<file path="config.mk">
export PLATFORM = asap7
export DESIGN_NAME = moore_step_counter
export DESIGN_NICKNAME = d
export VERILOG_FILES = /design/src/rtl/moore_step_pkg.sv /design/src/rtl/step_tick_gen.sv /design/src/rtl/moore_step_counter.sv
export SDC_FILE = /design/constraint.sdc
export NUM_CORES = 1
export LEC_CHECK = 0
export CORE_MARGIN = 1
export CORE_UTILIZATION = 25
export CORNER = WC
export DETAILED_ROUTE_END_ITERATION = 7
export DONT_BUFFER_PORTS = 1
export PLACE_DENSITY = 0.39
export SYNTH_ARGS = -nofsm -noshare
export SYNTH_HDL_FRONTEND = slang
export SYNTH_HIERARCHICAL = 1
export SYNTH_MINIMUM_KEEP_SIZE = 0
export SYNTH_SLANG_ARGS = --single-unit
</file>
<file path="constraint.sdc">
# times in ps, capacitances in fF
create_clock -name clock -period 560 [get_ports clock]
set_clock_uncertainty 20 [all_clocks]
set_input_delay 56 -clock clock [delete_from_list [all_inputs] [get_ports clock]]
set_output_delay 56 -clock clock [all_outputs]
set_load 3 [all_outputs]
</file>
<file path="src/rtl/moore_step_pkg.sv">
// Shared encodings for the Moore step counter: step modes and
// active-low seven-segment glyphs ({g,f,e,d,c,b,a}).
package moore_step_pkg;

  typedef enum logic [1:0] {
    MODE_UP   = 2'b00,
    MODE_DOWN = 2'b01,
    MODE_SAT  = 2'b10,
    MODE_HOLD = 2'b11
  } step_mode_e;

  localparam logic [6:0] SEG_BLANK = 7'b1111111;

  // Hex glyphs 0..F in index order.
  localparam logic [6:0] SEG_PATTERNS [16] = '{
    7'b1000000, 7'b1111001, 7'b0100100, 7'b0110000,
    7'b0011001, 7'b0010010, 7'b0000010, 7'b1111000,
    7'b0000000, 7'b0010000, 7'b0001000, 7'b0000011,
    7'b1000110, 7'b0100001, 7'b0000110, 7'b0001110
  };

endpackage

</file>
<file path="src/rtl/step_tick_gen.sv">
// Clock-enable divider: emits a registered one-cycle tick every TICK_DIV
// clocks so the counter never needs a derived clock.
module step_tick_gen #(
  parameter int TICK_DIV = 25000000
) (
  input  logic clock,
  input  logic reset,
  output logic tick
);

  localparam int            CW   = (TICK_DIV > 1) ? $clog2(TICK_DIV) : 1;
  localparam logic [CW-1:0] LAST = CW'(TICK_DIV - 1);

  logic [CW-1:0] count;

  // NOTE: sequential state uses non-blocking assignments so every flop
  // samples pre-edge values; blocking here would create order-dependent races.
  always_ff @(posedge clock) begin
    if (!reset) begin
      count <= '0;
      tick  <= 1'b0;
    end else if (count == LAST) begin
      count <= '0;
      tick  <= 1'b1;
    end else begin
      count <= count + CW'(1);
      tick  <= 1'b0;
    end
  end

endmodule

</file>
<file path="src/rtl/moore_step_counter.sv">
// Modulo-NUM_STATES step counter advanced by a divided tick, with run-time
// mode, synchronous clamped load, wrap pulse and a seven-segment decode.
module moore_step_counter
  import moore_step_pkg::*;
#(
  parameter  int NUM_STATES = 6,
  parameter  int TICK_DIV   = 25000000,
  localparam int W          = $clog2(NUM_STATES)
) (
  input  logic         clock,
  input  logic         reset,
  input  logic [1:0]   mode,
  input  logic         load,
  input  logic [W-1:0] load_val,
  output logic [W-1:0] state,
  output logic [6:0]   seg,
  output logic         tick,
  output logic         wrap
);

  localparam logic [W:0] LAST = (W + 1)'(NUM_STATES - 1);

  logic [W:0] state_x;
  logic [3:0] digit;

  // One extra bit keeps +1 from overflowing when NUM_STATES is a power of two.
  assign state_x = {1'b0, state};
  assign digit   = 4'(state);

  step_tick_gen #(
    .TICK_DIV (TICK_DIV)
  ) u_tick (
    .clock (clock),
    .reset (reset),
    .tick  (tick)
  );

  always_ff @(posedge clock) begin
    if (!reset) begin
      state <= '0;
      wrap  <= 1'b0;
    end else if (load) begin
      state <= ({1'b0, load_val} > LAST) ? W'(LAST) : load_val;
      wrap  <= 1'b0;
    end else if (tick) begin
      wrap <= 1'b0;
      case (step_mode_e'(mode))
        MODE_UP: begin
          if (state_x == LAST) begin
            state <= '0;
            wrap  <= 1'b1;
          end else begin
            state <= W'(state_x + (W + 1)'(1));
          end
        end
        MODE_DOWN: begin
          if (state_x == '0) begin
            state <= W'(LAST);
            wrap  <= 1'b1;
          end else begin
            state <= W'(state_x - (W + 1)'(1));
          end
        end
        MODE_SAT: begin
          if (state_x < LAST) state <= W'(state_x + (W + 1)'(1));
        end
        MODE_HOLD: state <= state;
      endcase
    end else begin
      wrap <= 1'b0;
    end
  end

  // NOTE: the default assignment first guarantees seg is driven on every
  // path, so no latch is inferred.
  always_comb begin
    seg = SEG_BLANK;
    if (state_x <= LAST) seg = SEG_PATTERNS[digit];
  end

endmodule

</file>
==> results.md, run 1 <==
- Synthesized instance count: 193
- M3 GRT Util: 7.744%
- M2 Use GR: 9.164%
- Setup crit end kind: output port
- Worst skew pair latency: 78 ps
- Max VDD drop: 1.581 mV
- CP Data Arrival Time: 406 ps
- GRT Overall Usage: 4.042%
- Final setup fails: 0
- CTS Sinks: 30
- Worst-path clk slew: 53 ps
- Die H: 12.03 um
- Unique cell type count in the Yosys netlist: 29
- Hpwl dp: 348.8 um
- Final #Nets: 202
- Vias in the first global route: 1,636
- Xor and xnor area share after synthesis: 4.461%
- Fmax: 2076 MHz
- FF+latch count, synth: 30
- Die Wd: 12.03 um
- Final hold violation count: 0
- Crit start category: flop
- Placed insts: 249
- TritonCTS clock tree: built
- Area delta synth->final: 9.096%
- Worst-path fanout max: 11
- DRC: 0
- Worst r2r src: u_tick/count[0]
- FF-to-FF End: u_tick/count[22]
- Area leader, netlist: DFFHQNx1
- DRT iter0 DRCs: 28
- Min-Delay Path Class: primary input to flop
- Reg2reg setup slack: 86 ps
- Main combinational cell family by area after synthesis: simple AND/OR/NAND/NOR gates
- Area share of fa/ha/maj cells after synthesis: 0%
- Antenna Nets Post-Route: 0
- Crit-path slowest cell: DFFHQNx1
- Worst Path Required: 484 ps
- Syn. warnings: 33
- Hold Path Cell Cnt: 3
- WHS Endpoint: state[1]
- Antenna diodes: 0
- Post CTS Setup Buffer Count: 0
- Starting density of the core: 25.92%
- Root Driver: BUFx2
- Port Buffers: 0
- DR vias: 1,716
- DR pass1 iterations: 3
- Layout cell share with drive strength beyond 1: 34.36%
- Top cells by area, synth: DFFHQNx1, OAI21x1, OA211x2, BUFx6f, AND3x1
- RSZ-0062 raised after global routing: false
- CP peak stage delay: 144 ps
- Site row count: 36
- Compound-Gate Fraction of Synth Area: 19.24%
- Leakage: 329.3 nW
- DR WL/cell: 1.772 um
- Post-Synthesis Cell Area: 25.17 sq um
- Max capacitance violation total: 0
- Simple-gate share of the synthesized area: 30.42%
- Pin count of the biggest net entering global routing: 23
- Commonest cells in the netlist: DFFHQNx1, OAI21x1, AND3x1
- Asr flop ratio synth: 0%
- Most frequent cell after synthesis: DFFHQNx1
- Power per cell area: 4326 nW/um^2
- CTS H-tree depth: 2
- Synth Net Count: 201
- Max Root-Sink Buffers: 2
- IO Pins: 20
- Cts repair resizes: 0
- Hold_sp: load
- Synth Flop Type: DFFHQNx1
- CTS Buf Count: 5
- Final Util: 28.27%
- WS Path Type: flop to output port
- Avg Cell Area, Syn: 0.1304 sq um
- Sum Neg Setup Slack: 0 ps
- Core ar.: 97.10 sq um
- M4 GRT Util: 1.683%
- Worst Tran Pin Value: 154.8 ps
- Busiest metal layer after global routing: M2
- Min Clock Period, post-route: 481.7 ps
- Vias per inst: 6.427
- Critical-path cell list: INVx2, AND2x2, XNOR2x2
- Routability cong.: 0.5095
- Number of cells on the worst reg-to-reg path: 4
- Fin. max-slew vios: 0
- GRT overflow: 0
- First-pass GRT wire length: 771 um
- Worst slew margin: 51.61%
- Period utilisation layout: 86.01%
- Register area share after synthesis: 34.76%
- Final wirelength: 473 um
- Die area: 144.8 sq um
- Top cell type's share of synthesized area: 34.76%
- Outcome: complete, no violations
- Non-filler instance count after layout: 267
cells by family after synthesis:
group / after synthesis
simple gates: 79
buf+inv: 34
flops: 30
xor+xnor: 7
compound gates: 43
registers in the layout, summed over array words and instances, names as in the netlist:
| name | flops |
|---|---|
| state | 3 |
| u_tick/count | 25 |
| u_tick/tick | 1 |
| wrap | 1 |
through the flow:
step	power (mW)	hold WS [ps]	instance area [sq um]	setup WS, ps
after global placement	0.06514	40.80	25.41	100.2
after CTS	0.1193	0.6045	27.16	72.68
after detailed placement	0.06535	41.06	25.41	94.15
final	0.1188	6.739	27.45	78.32
after global routing	0.1217	1.055	27.45	59.98
after floorplan	0.06535	38.86	25.17	86.37
layer usage:
layer  share of wire, %  routed length (um)
M4                  6.6                  31
M6                    0                   0
M7                    0                   0
M5                  2.5                  12
M2                   44                 206
M3                   47                 222
where the power goes:
group / leakage [nW] / total [mW] / internal [mW] / switching [mW]
registers: 76.7 / 0.0522 / 0.0505 / 0.00159
logic: 227 / 0.0119 / 0.00566 / 0.00604
clock network: 25.6 / 0.0546 / 0.0357 / 0.0189
total: 329 / 0.119 / 0.0919 / 0.0266
worst max path at each step:
| stage | start | endpoint | slack, ps |
|---|---|---|---|
| after CTS | state[0] | seg[0] | 73 |
| after detailed placement | u_tick/count[0] | u_tick/count[17] | 94 |
| after global routing | state[0] | seg[3] | 60 |
| after global placement | u_tick/count[0] | u_tick/count[17] | 100 |
| after floorplan | u_tick/count[13] | u_tick/count[16] | 86 |
| final | state[0] | seg[0] | 78 |
cell type report:
type                            instances  area, sq um
Tap cell                               72        2.100
Sequential cell                        30        8.748
Clock buffer                            7        1.239
Timing Repair Buffer                   15        1.094
Fill cell                             464        69.65
Inverter                               13       0.5832
Clock inverter                          1      0.07290
Multi-Input combinational cell        129        13.62
cell usage in the layout, fill, tap and decap left out, drive strengths merged:
master	Yosys	routed
XNOR2	2	2
NOR3	1	1
AO21	8	8
XOR2	5	5
OA31	1	1
OR5	7	7
AO221	1	1
AND5	1	1
DFFHQN	30	30
NAND3	2	2
OA211	12	12
AO32	1	1
OR4	11	11
OA21	5	5
AND4	4	4
AND3	13	13
NOR2	5	5
OR2	5	5
BUF	21	22
OAI21	15	15
OR3	13	13
NAND2	5	5
INV	13	14
AND2	12	12
worst max-delay path, delay by kind of cell (launching register included):
kind | cells | cell delay [ps]
xor+xnor | 1 | 72
buf+inv | 1 | 60
flops | 1 | 144
simple gates | 1 | 48
timing repair:
| item | 4_1_cts | 5_1_grt |
|---|---|---|
| endpoints found under the setup margin | 0 | 0 |
| hold buffers | 6 | 4 |
| hold endpoints to repair | 8 | 2 |
(Power assumes the default switching activity.)
==> inputs of run 2 (changes only) <==
--- a/config.mk
+++ b/config.mk
@@ -5,12 +5,13 @@
 export SDC_FILE = /design/constraint.sdc
 export NUM_CORES = 1
 export LEC_CHECK = 0
+export BUFFER_PORTS_ARGS = -buffer_cell BUFx2_ASAP7_75t_R
+export CORE_ASPECT_RATIO = 1.5
 export CORE_MARGIN = 1
 export CORE_UTILIZATION = 25
 export CORNER = WC
 export DETAILED_ROUTE_END_ITERATION = 7
-export DONT_BUFFER_PORTS = 1
-export PLACE_DENSITY = 0.39
+export PLACE_DENSITY = 0.41
 export SYNTH_ARGS = -nofsm -noshare
 export SYNTH_HDL_FRONTEND = slang
 export SYNTH_HIERARCHICAL = 1
==> results.md, run 2 (synthesis results as in run 1) <==
- Final wirelength: 477 um (was 473 um)
- Core ar.: 99.07 sq um (was 97.10 sq um)
- Max VDD drop: 0.9112 mV (was 1.581 mV)
- DRT iter0 DRCs: 68 (was 28)
- CTS Buf Count: 5 (unchanged)
- Max capacitance violation total: 0 (unchanged)
- Starting density of the core: 25.40% (was 25.92%)
- Port Buffers: 19 (was 0)
- Crit start category: flop (unchanged)
- Min-Delay Path Class: primary input to flop (unchanged)
- Worst slew margin: 49.98% (was 51.61%)
- WS Path Type: flop to flop (was flop to output port)
- Power Total: 0.1008 mW (was 0.1188 mW)
- Fmax: 2084 MHz (was 2076 MHz)
- Root Driver: BUFx4 (was BUFx2)
- Antenna Nets Post-Route: 0 (unchanged)
- Hold Path Cell Cnt: 2 (was 3)
- Post CTS Setup Buffer Count: 0 (unchanged)
- Number of cells on the worst reg-to-reg path: 4 (unchanged)
- Reg with most FFs: u_tick/count (unchanged)
- Routability cong.: 0.5152 (was 0.5095)
- Sum Neg Setup Slack: 0 ps (unchanged)
- Site row count: 45 (was 36)
- IO Pins: 20 (unchanged)
- Fin. max-slew vios: 0 (unchanged)
- Sw power: 0.02643 mW (was 0.02656 mW)
- Cts repair resizes: 0 (unchanged)
- DRC: 0 (unchanged)
- First-pass GRT wire length: 765 um (was 771 um)
- Area delta synth->final: 11.65% (was 9.096%)
- Power per cell area: 3586 nW/um^2 (was 4326 nW/um^2)
- Reg2reg setup slack: 80 ps (was 86 ps)
- Layout cell share with drive strength beyond 1: 37.25% (was 34.36%)
- Worst skew pair latency: 78 ps (about the same)
- Final hold violation count: 0 (unchanged)
- CTS H-tree depth: 2 (unchanged)
- Worst-path fanout max: 22 (was 11)
- Most frequent cells in the layout: DFFHQNx1, BUFx2, OAI21x1 (unchanged)
- Comb pwr share: 14.2% (was 10.0%)
- Worst-path clk slew: 32 ps (was 53 ps)
- Clock power share: 34.0% (was 46.0%)
- Most common cell after layout, fill and taps aside: DFFHQNx1 (unchanged)
- GRT overflow: 0 (unchanged)
- Worst Path Required: 611 ps (was 484 ps)
- TritonCTS clock tree: built (unchanged)
- Worst r2r src: u_tick/count[0] (unchanged)
- Die H: 14.29 um (was 12.03 um)
- FF-to-FF End: u_tick/count[19] (was u_tick/count[22])
- CP Data Arrival Time: 531 ps (was 406 ps)
- RSZ-0062 raised after global routing: false (unchanged)
- GRT Overall Usage: 4.086% (was 4.042%)
- Largest regs: u_tick/count: 25 flops, state: 3 flops (unchanged)
- Largest register FFs: 25 (unchanged)
- Period utilisation layout: 85.70% (was 86.01%)
- Switch share: 26.23% (was 22.36%)
- DR WL/cell: 1.622 um (was 1.772 um)
- Leakage: 329.0 nW (was 329.3 nW)
- DR pass1 iterations: 3 (unchanged)
- WHS Endpoint: u_tick/count[3] (was state[1])
- Vias per inst: 5.779 (was 6.427)
- Antenna diodes: 0 (unchanged)
- Vias in the first global route: 1,625 (was 1,636)
- Flop pwr share: 51.8% (was 44.0%)
- Die area: 145.6 sq um (was 144.8 sq um)
- Outcome: complete, no violations (unchanged)
- Worst Tran Pin Value: 160.1 ps (was 154.8 ps)
- Hpwl dp: 365.6 um (was 348.8 um)
- Post-CTS Hold Fix Bufs: 0 (was 6)
- Die Wd: 10.19 um (was 12.03 um)
- CTS Sinks: 30 (unchanged)
- Internal Power: 0.07399 mW (was 0.09188 mW)
- DR vias: 1,699 (was 1,716)
- Final #Nets: 211 (was 202)
- Max Root-Sink Buffers: 2 (unchanged)
- Min Clock Period, post-route: 479.9 ps (was 481.7 ps)
- Hold_sp: reset (was load)
- Final setup fails: 0 (unchanged)
- Setup crit end kind: flop (was output port)
- Pin count of the biggest net entering global routing: 23 (unchanged)
-- run 2: changes by cell type in the layout (fill, tap and decap cells not counted), sizes merged --
cell  change
BUF       +8
INV       +1
-- run 2: routing by layer --
layer	routed length, um	vias up	GRT usage (%)	share of wire (%)
M6	0	0	0	0
M2	185	934	7.826	39
M3	260	47	9.170	55
M7	0	-	0	0
M5	8	0	1.232	1.7
M4	22	11	1.350	4.6
M1	-	707	-	-
-- run 2: worst max path at each step --
stage / startpoint / endpoint / slack, ps
3_5_place_dp: u_tick/count[0] / u_tick/count[22] / 82
2_1_floorplan: u_tick/count[13] / u_tick/count[16] / 86
5_1_grt: u_tick/count[0] / u_tick/count[19] / 64
6_report: u_tick/count[0] / u_tick/count[19] / 80
4_1_cts: u_tick/count[0] / u_tick/count[19] / 76
3_3_place_gp: u_tick/count[0] / u_tick/count[16] / 84
-- run 2: metrics by stage --
stage,utilization [%],hold slack [ps],worst slack (ps),area [sq um],std cells
2_1_floorplan,-,38.86,86.37,25.17,193
6_report,28.36,2.725,80.08,28.10,294
3_3_place_gp,27.58,79.05,83.54,27.32,286
4_1_cts,28.36,1.949,76.23,28.10,294
3_5_place_dp,27.58,78.25,82.33,27.32,286
5_1_grt,28.36,1.483,63.93,28.10,294
-- run 2: final cells by class --
class / instances / area [sq um]
tap: 90 / 2.624
inverter: 13 / 0.5832
fill: 446 / 70.98
timing repair buffer: 24 / 1.750
clock buffer: 6 / 0.6269
sequential: 30 / 8.748
multi-input combinational: 129 / 13.62
clock inverter: 2 / 0.1458
-- run 2: worst max-delay path, cell delays in order (launching register included) --
cell and delay [ps]:
DFFHQNx1 104, OR5x1 99, OR5x1 89, OA31x2 79
OA211x2 81
-- run 2: power by group through the flow --
stage                     combinational [mW]  clock, mW  sequential [mW]
after floorplan                       0.0119          0           0.0535
after global placement                0.0144          0           0.0541
after detailed placement              0.0143          0           0.0541
after CTS                             0.0144     0.0351           0.0522
after global routing                  0.0149     0.0368           0.0522
final                                 0.0143     0.0343           0.0522
==> inputs of run 3 (changes only) <==
--- a/config.mk
+++ b/config.mk
@@ -12,6 +12,7 @@
 export CORNER = WC
 export DETAILED_ROUTE_END_ITERATION = 7
 export PLACE_DENSITY = 0.41
+export REMOVE_ABC_BUFFERS = 1
 export SYNTH_ARGS = -nofsm -noshare
 export SYNTH_HDL_FRONTEND = slang
 export SYNTH_HIERARCHICAL = 1
==> results.md, run 3 (synthesis results as in run 1) <==
- Sw power: 0.02401 mW (was 0.02643 mW)
- TritonCTS clock tree: built (unchanged)
- Core ar.: 99.07 sq um (unchanged)
- Post-CTS Hold Fix Bufs: 0 (unchanged)
- Most frequent cells in the layout: DFFHQNx1, BUFx2, OAI21x1 (unchanged)
- GRT Overall Usage: 4.170% (was 4.086%)
- Setup crit end kind: flop (unchanged)
- Setup WS pre-CTS: 66.81 ps (was 82.33 ps)
- WS Path Type: flop to flop (unchanged)
- Final setup fails: 0 (unchanged)
- DP Area: 27.18 sq um (was 27.32 sq um)
- GRT overflow: 0 (unchanged)
- Power Total: 0.09740 mW (was 0.1008 mW)
- DRC: 0 (unchanged)
- Worst Tran Pin Value: 167.1 ps (was 160.1 ps)
- Pin count of the biggest net entering global routing: 23 (unchanged)
- Die area: 145.6 sq um (unchanged)
- Number of cells on the worst reg-to-reg path: 4 (unchanged)
- CTS Sinks: 30 (unchanged)
- Max capacitance violation total: 0 (unchanged)
- Fin. max-slew vios: 0 (unchanged)
- Site row count: 45 (unchanged)
- Die H: 14.29 um (unchanged)
- Non-filler instance count after layout: 291 (was 294)
- Final hold violation count: 0 (unchanged)
- Placed insts: 284 (was 286)
- Starting density of the core: 25.40% (unchanged)
- Clock power share: 31.6% (was 34.0%)
- WL M3: 251 um (was 260 um)
- Fillers: 476 (was 446)
- CTS Buf Count: 5 (unchanged)
- Worst skew pair latency: 76 ps (was 78 ps)
- Port Buffers: 19 (unchanged)
- Area delta synth->final: 10.60% (was 11.65%)
- Multi-input gate area: 13.62 sq um (unchanged)
- Most common cell after layout, fill and taps aside: DFFHQNx1 (unchanged)
- Flop pwr share: 53.7% (was 51.8%)
- FF-to-FF End: u_tick/count[19] (unchanged)
- Setup ws final: 64.77 ps (was 80.08 ps)
- Die Wd: 10.19 um (unchanged)
- Largest regs: u_tick/count: 25 flops, state: 3 flops (unchanged)
- Comb pwr share: 14.7% (was 14.2%)
- M4 wire len: 32 um (was 22 um)
- CTS H-tree depth: 2 (unchanged)
- Post CTS Setup Buffer Count: 0 (unchanged)
- Reg with most FFs: u_tick/count (unchanged)
- Vias per inst: 5.756 (was 5.779)
- IO Pins: 20 (unchanged)
- Worst-path fanout max: 22 (unchanged)
- Root Driver: BUFx4 (unchanged)
- Fmax: 2019 MHz (was 2084 MHz)
- Hpwl dp: 364.7 um (was 365.6 um)
- Min-Delay Path Class: primary input to flop (unchanged)
- Final #Nets: 209 (was 211)
- Switch share: 24.65% (was 26.23%)
- Routed length on M2: 193 um (was 185 um)
- Routability cong.: 0.4933 (was 0.5152)
- Worst-path clk slew: 27 ps (was 32 ps)
- Crit start category: flop (unchanged)
- Vias in the first global route: 1,586 (was 1,625)
- Final hold slack: 6.697 ps (was 2.725 ps)
- DRT iter0 DRCs: 84 (was 68)
- Antenna Nets Post-Route: 0 (unchanged)
- Non-Filler Cell Area, Final: 27.83 sq um (was 28.10 sq um)
- Largest register FFs: 25 (unchanged)
- DR vias: 1,675 (was 1,699)
- Worst r2r src: u_tick/count[0] (unchanged)
- First-pass GRT wire length: 770 um (was 765 um)
- Leakage: 323.8 nW (was 329.0 nW)
- Worst Setup SP: u_tick/count[0] (unchanged)
- Cts repair resizes: 0 (unchanged)
- Reg2reg setup slack: 65 ps (was 80 ps)
- Worst Path Required: 611 ps (about the same)
- Internal Power: 0.07307 mW (was 0.07399 mW)
- Antenna diodes: 0 (unchanged)
- End of the critical path: u_tick/count[19] (unchanged)
- Final Util: 28.09% (was 28.36%)
- FF/Latch Area: 8.748 sq um (unchanged)
- Layout cell share with drive strength beyond 1: 36.32% (was 37.25%)
- Power per cell area: 3499 nW/um^2 (was 3586 nW/um^2)
- Sum Neg Setup Slack: 0 ps (unchanged)
- Final wirelength: 485 um (was 477 um)
- Min Clock Period, post-route: 495.2 ps (was 479.9 ps)
- DR WL/cell: 1.667 um (was 1.622 um)
- Period utilisation layout: 88.43% (was 85.70%)
- DR pass1 iterations: 2 (was 3)
- Max Root-Sink Buffers: 2 (unchanged)
- Outcome: complete, no violations (unchanged)
- RSZ-0062 raised after global routing: false (unchanged)
- Worst slew margin: 47.78% (was 49.98%)
- CP Data Arrival Time: 546 ps (was 531 ps)
- Max VDD drop: 0.6663 mV (was 0.9112 mV)
[run 3: area by class of cell]
class                      count  share of cell area (%)
sequential                    30                   31.43
inverter                      13                   2.095
clock buffer                   7                   2.357
multi-input combinational    129                   48.93
timing repair buffer          22                   5.762
tap                           90                   9.429
[run 3: how the worst min path moves through the flow]
| stage | from | endpoint | slack [ps] | cells after the start |
|---|---|---|---|---|
| global route | reset | u_tick/count[3] | 7 | 2 |
| finish | reset | u_tick/count[3] | 7 | 2 |
| global placement | u_tick/count[4] | u_tick/count[4] | 79 | 2 |
| detailed placement | u_tick/count[4] | u_tick/count[4] | 79 | 2 |
| CTS | reset | u_tick/count[3] | 7 | 2 |
| floorplan | reset | u_tick/count[3] | 39 | 1 |
[run 3: per-layer routing]
metal  up-vias  global-route usage (%)  part of all wire, %
M2         909                   8.409                   40
M6           0                       0                    0
M3          57                   8.963                   52
M1         702                       -                    -
M7           -                       0                    0
M5           0                   1.120                  1.4
M4           7                   1.609                  6.6
[run 3: power by group through the flow]
stage | clock network [mW] | logic [mW] | registers (mW)
finish | 0.0308 | 0.0143 | 0.0523
global placement | 0 | 0.0145 | 0.0542
detailed placement | 0 | 0.0144 | 0.0542
CTS | 0.0318 | 0.0144 | 0.0523
floorplan | 0 | 0.00959 | 0.0544
global route | 0.0333 | 0.0150 | 0.0524
[run 3: critical path, cell delays in order, from the launching register on]
cell      delay (ps)
DFFHQNx1         103
OR5x1            112
OR5x1             92
OA31x2            78
OA211x2           82
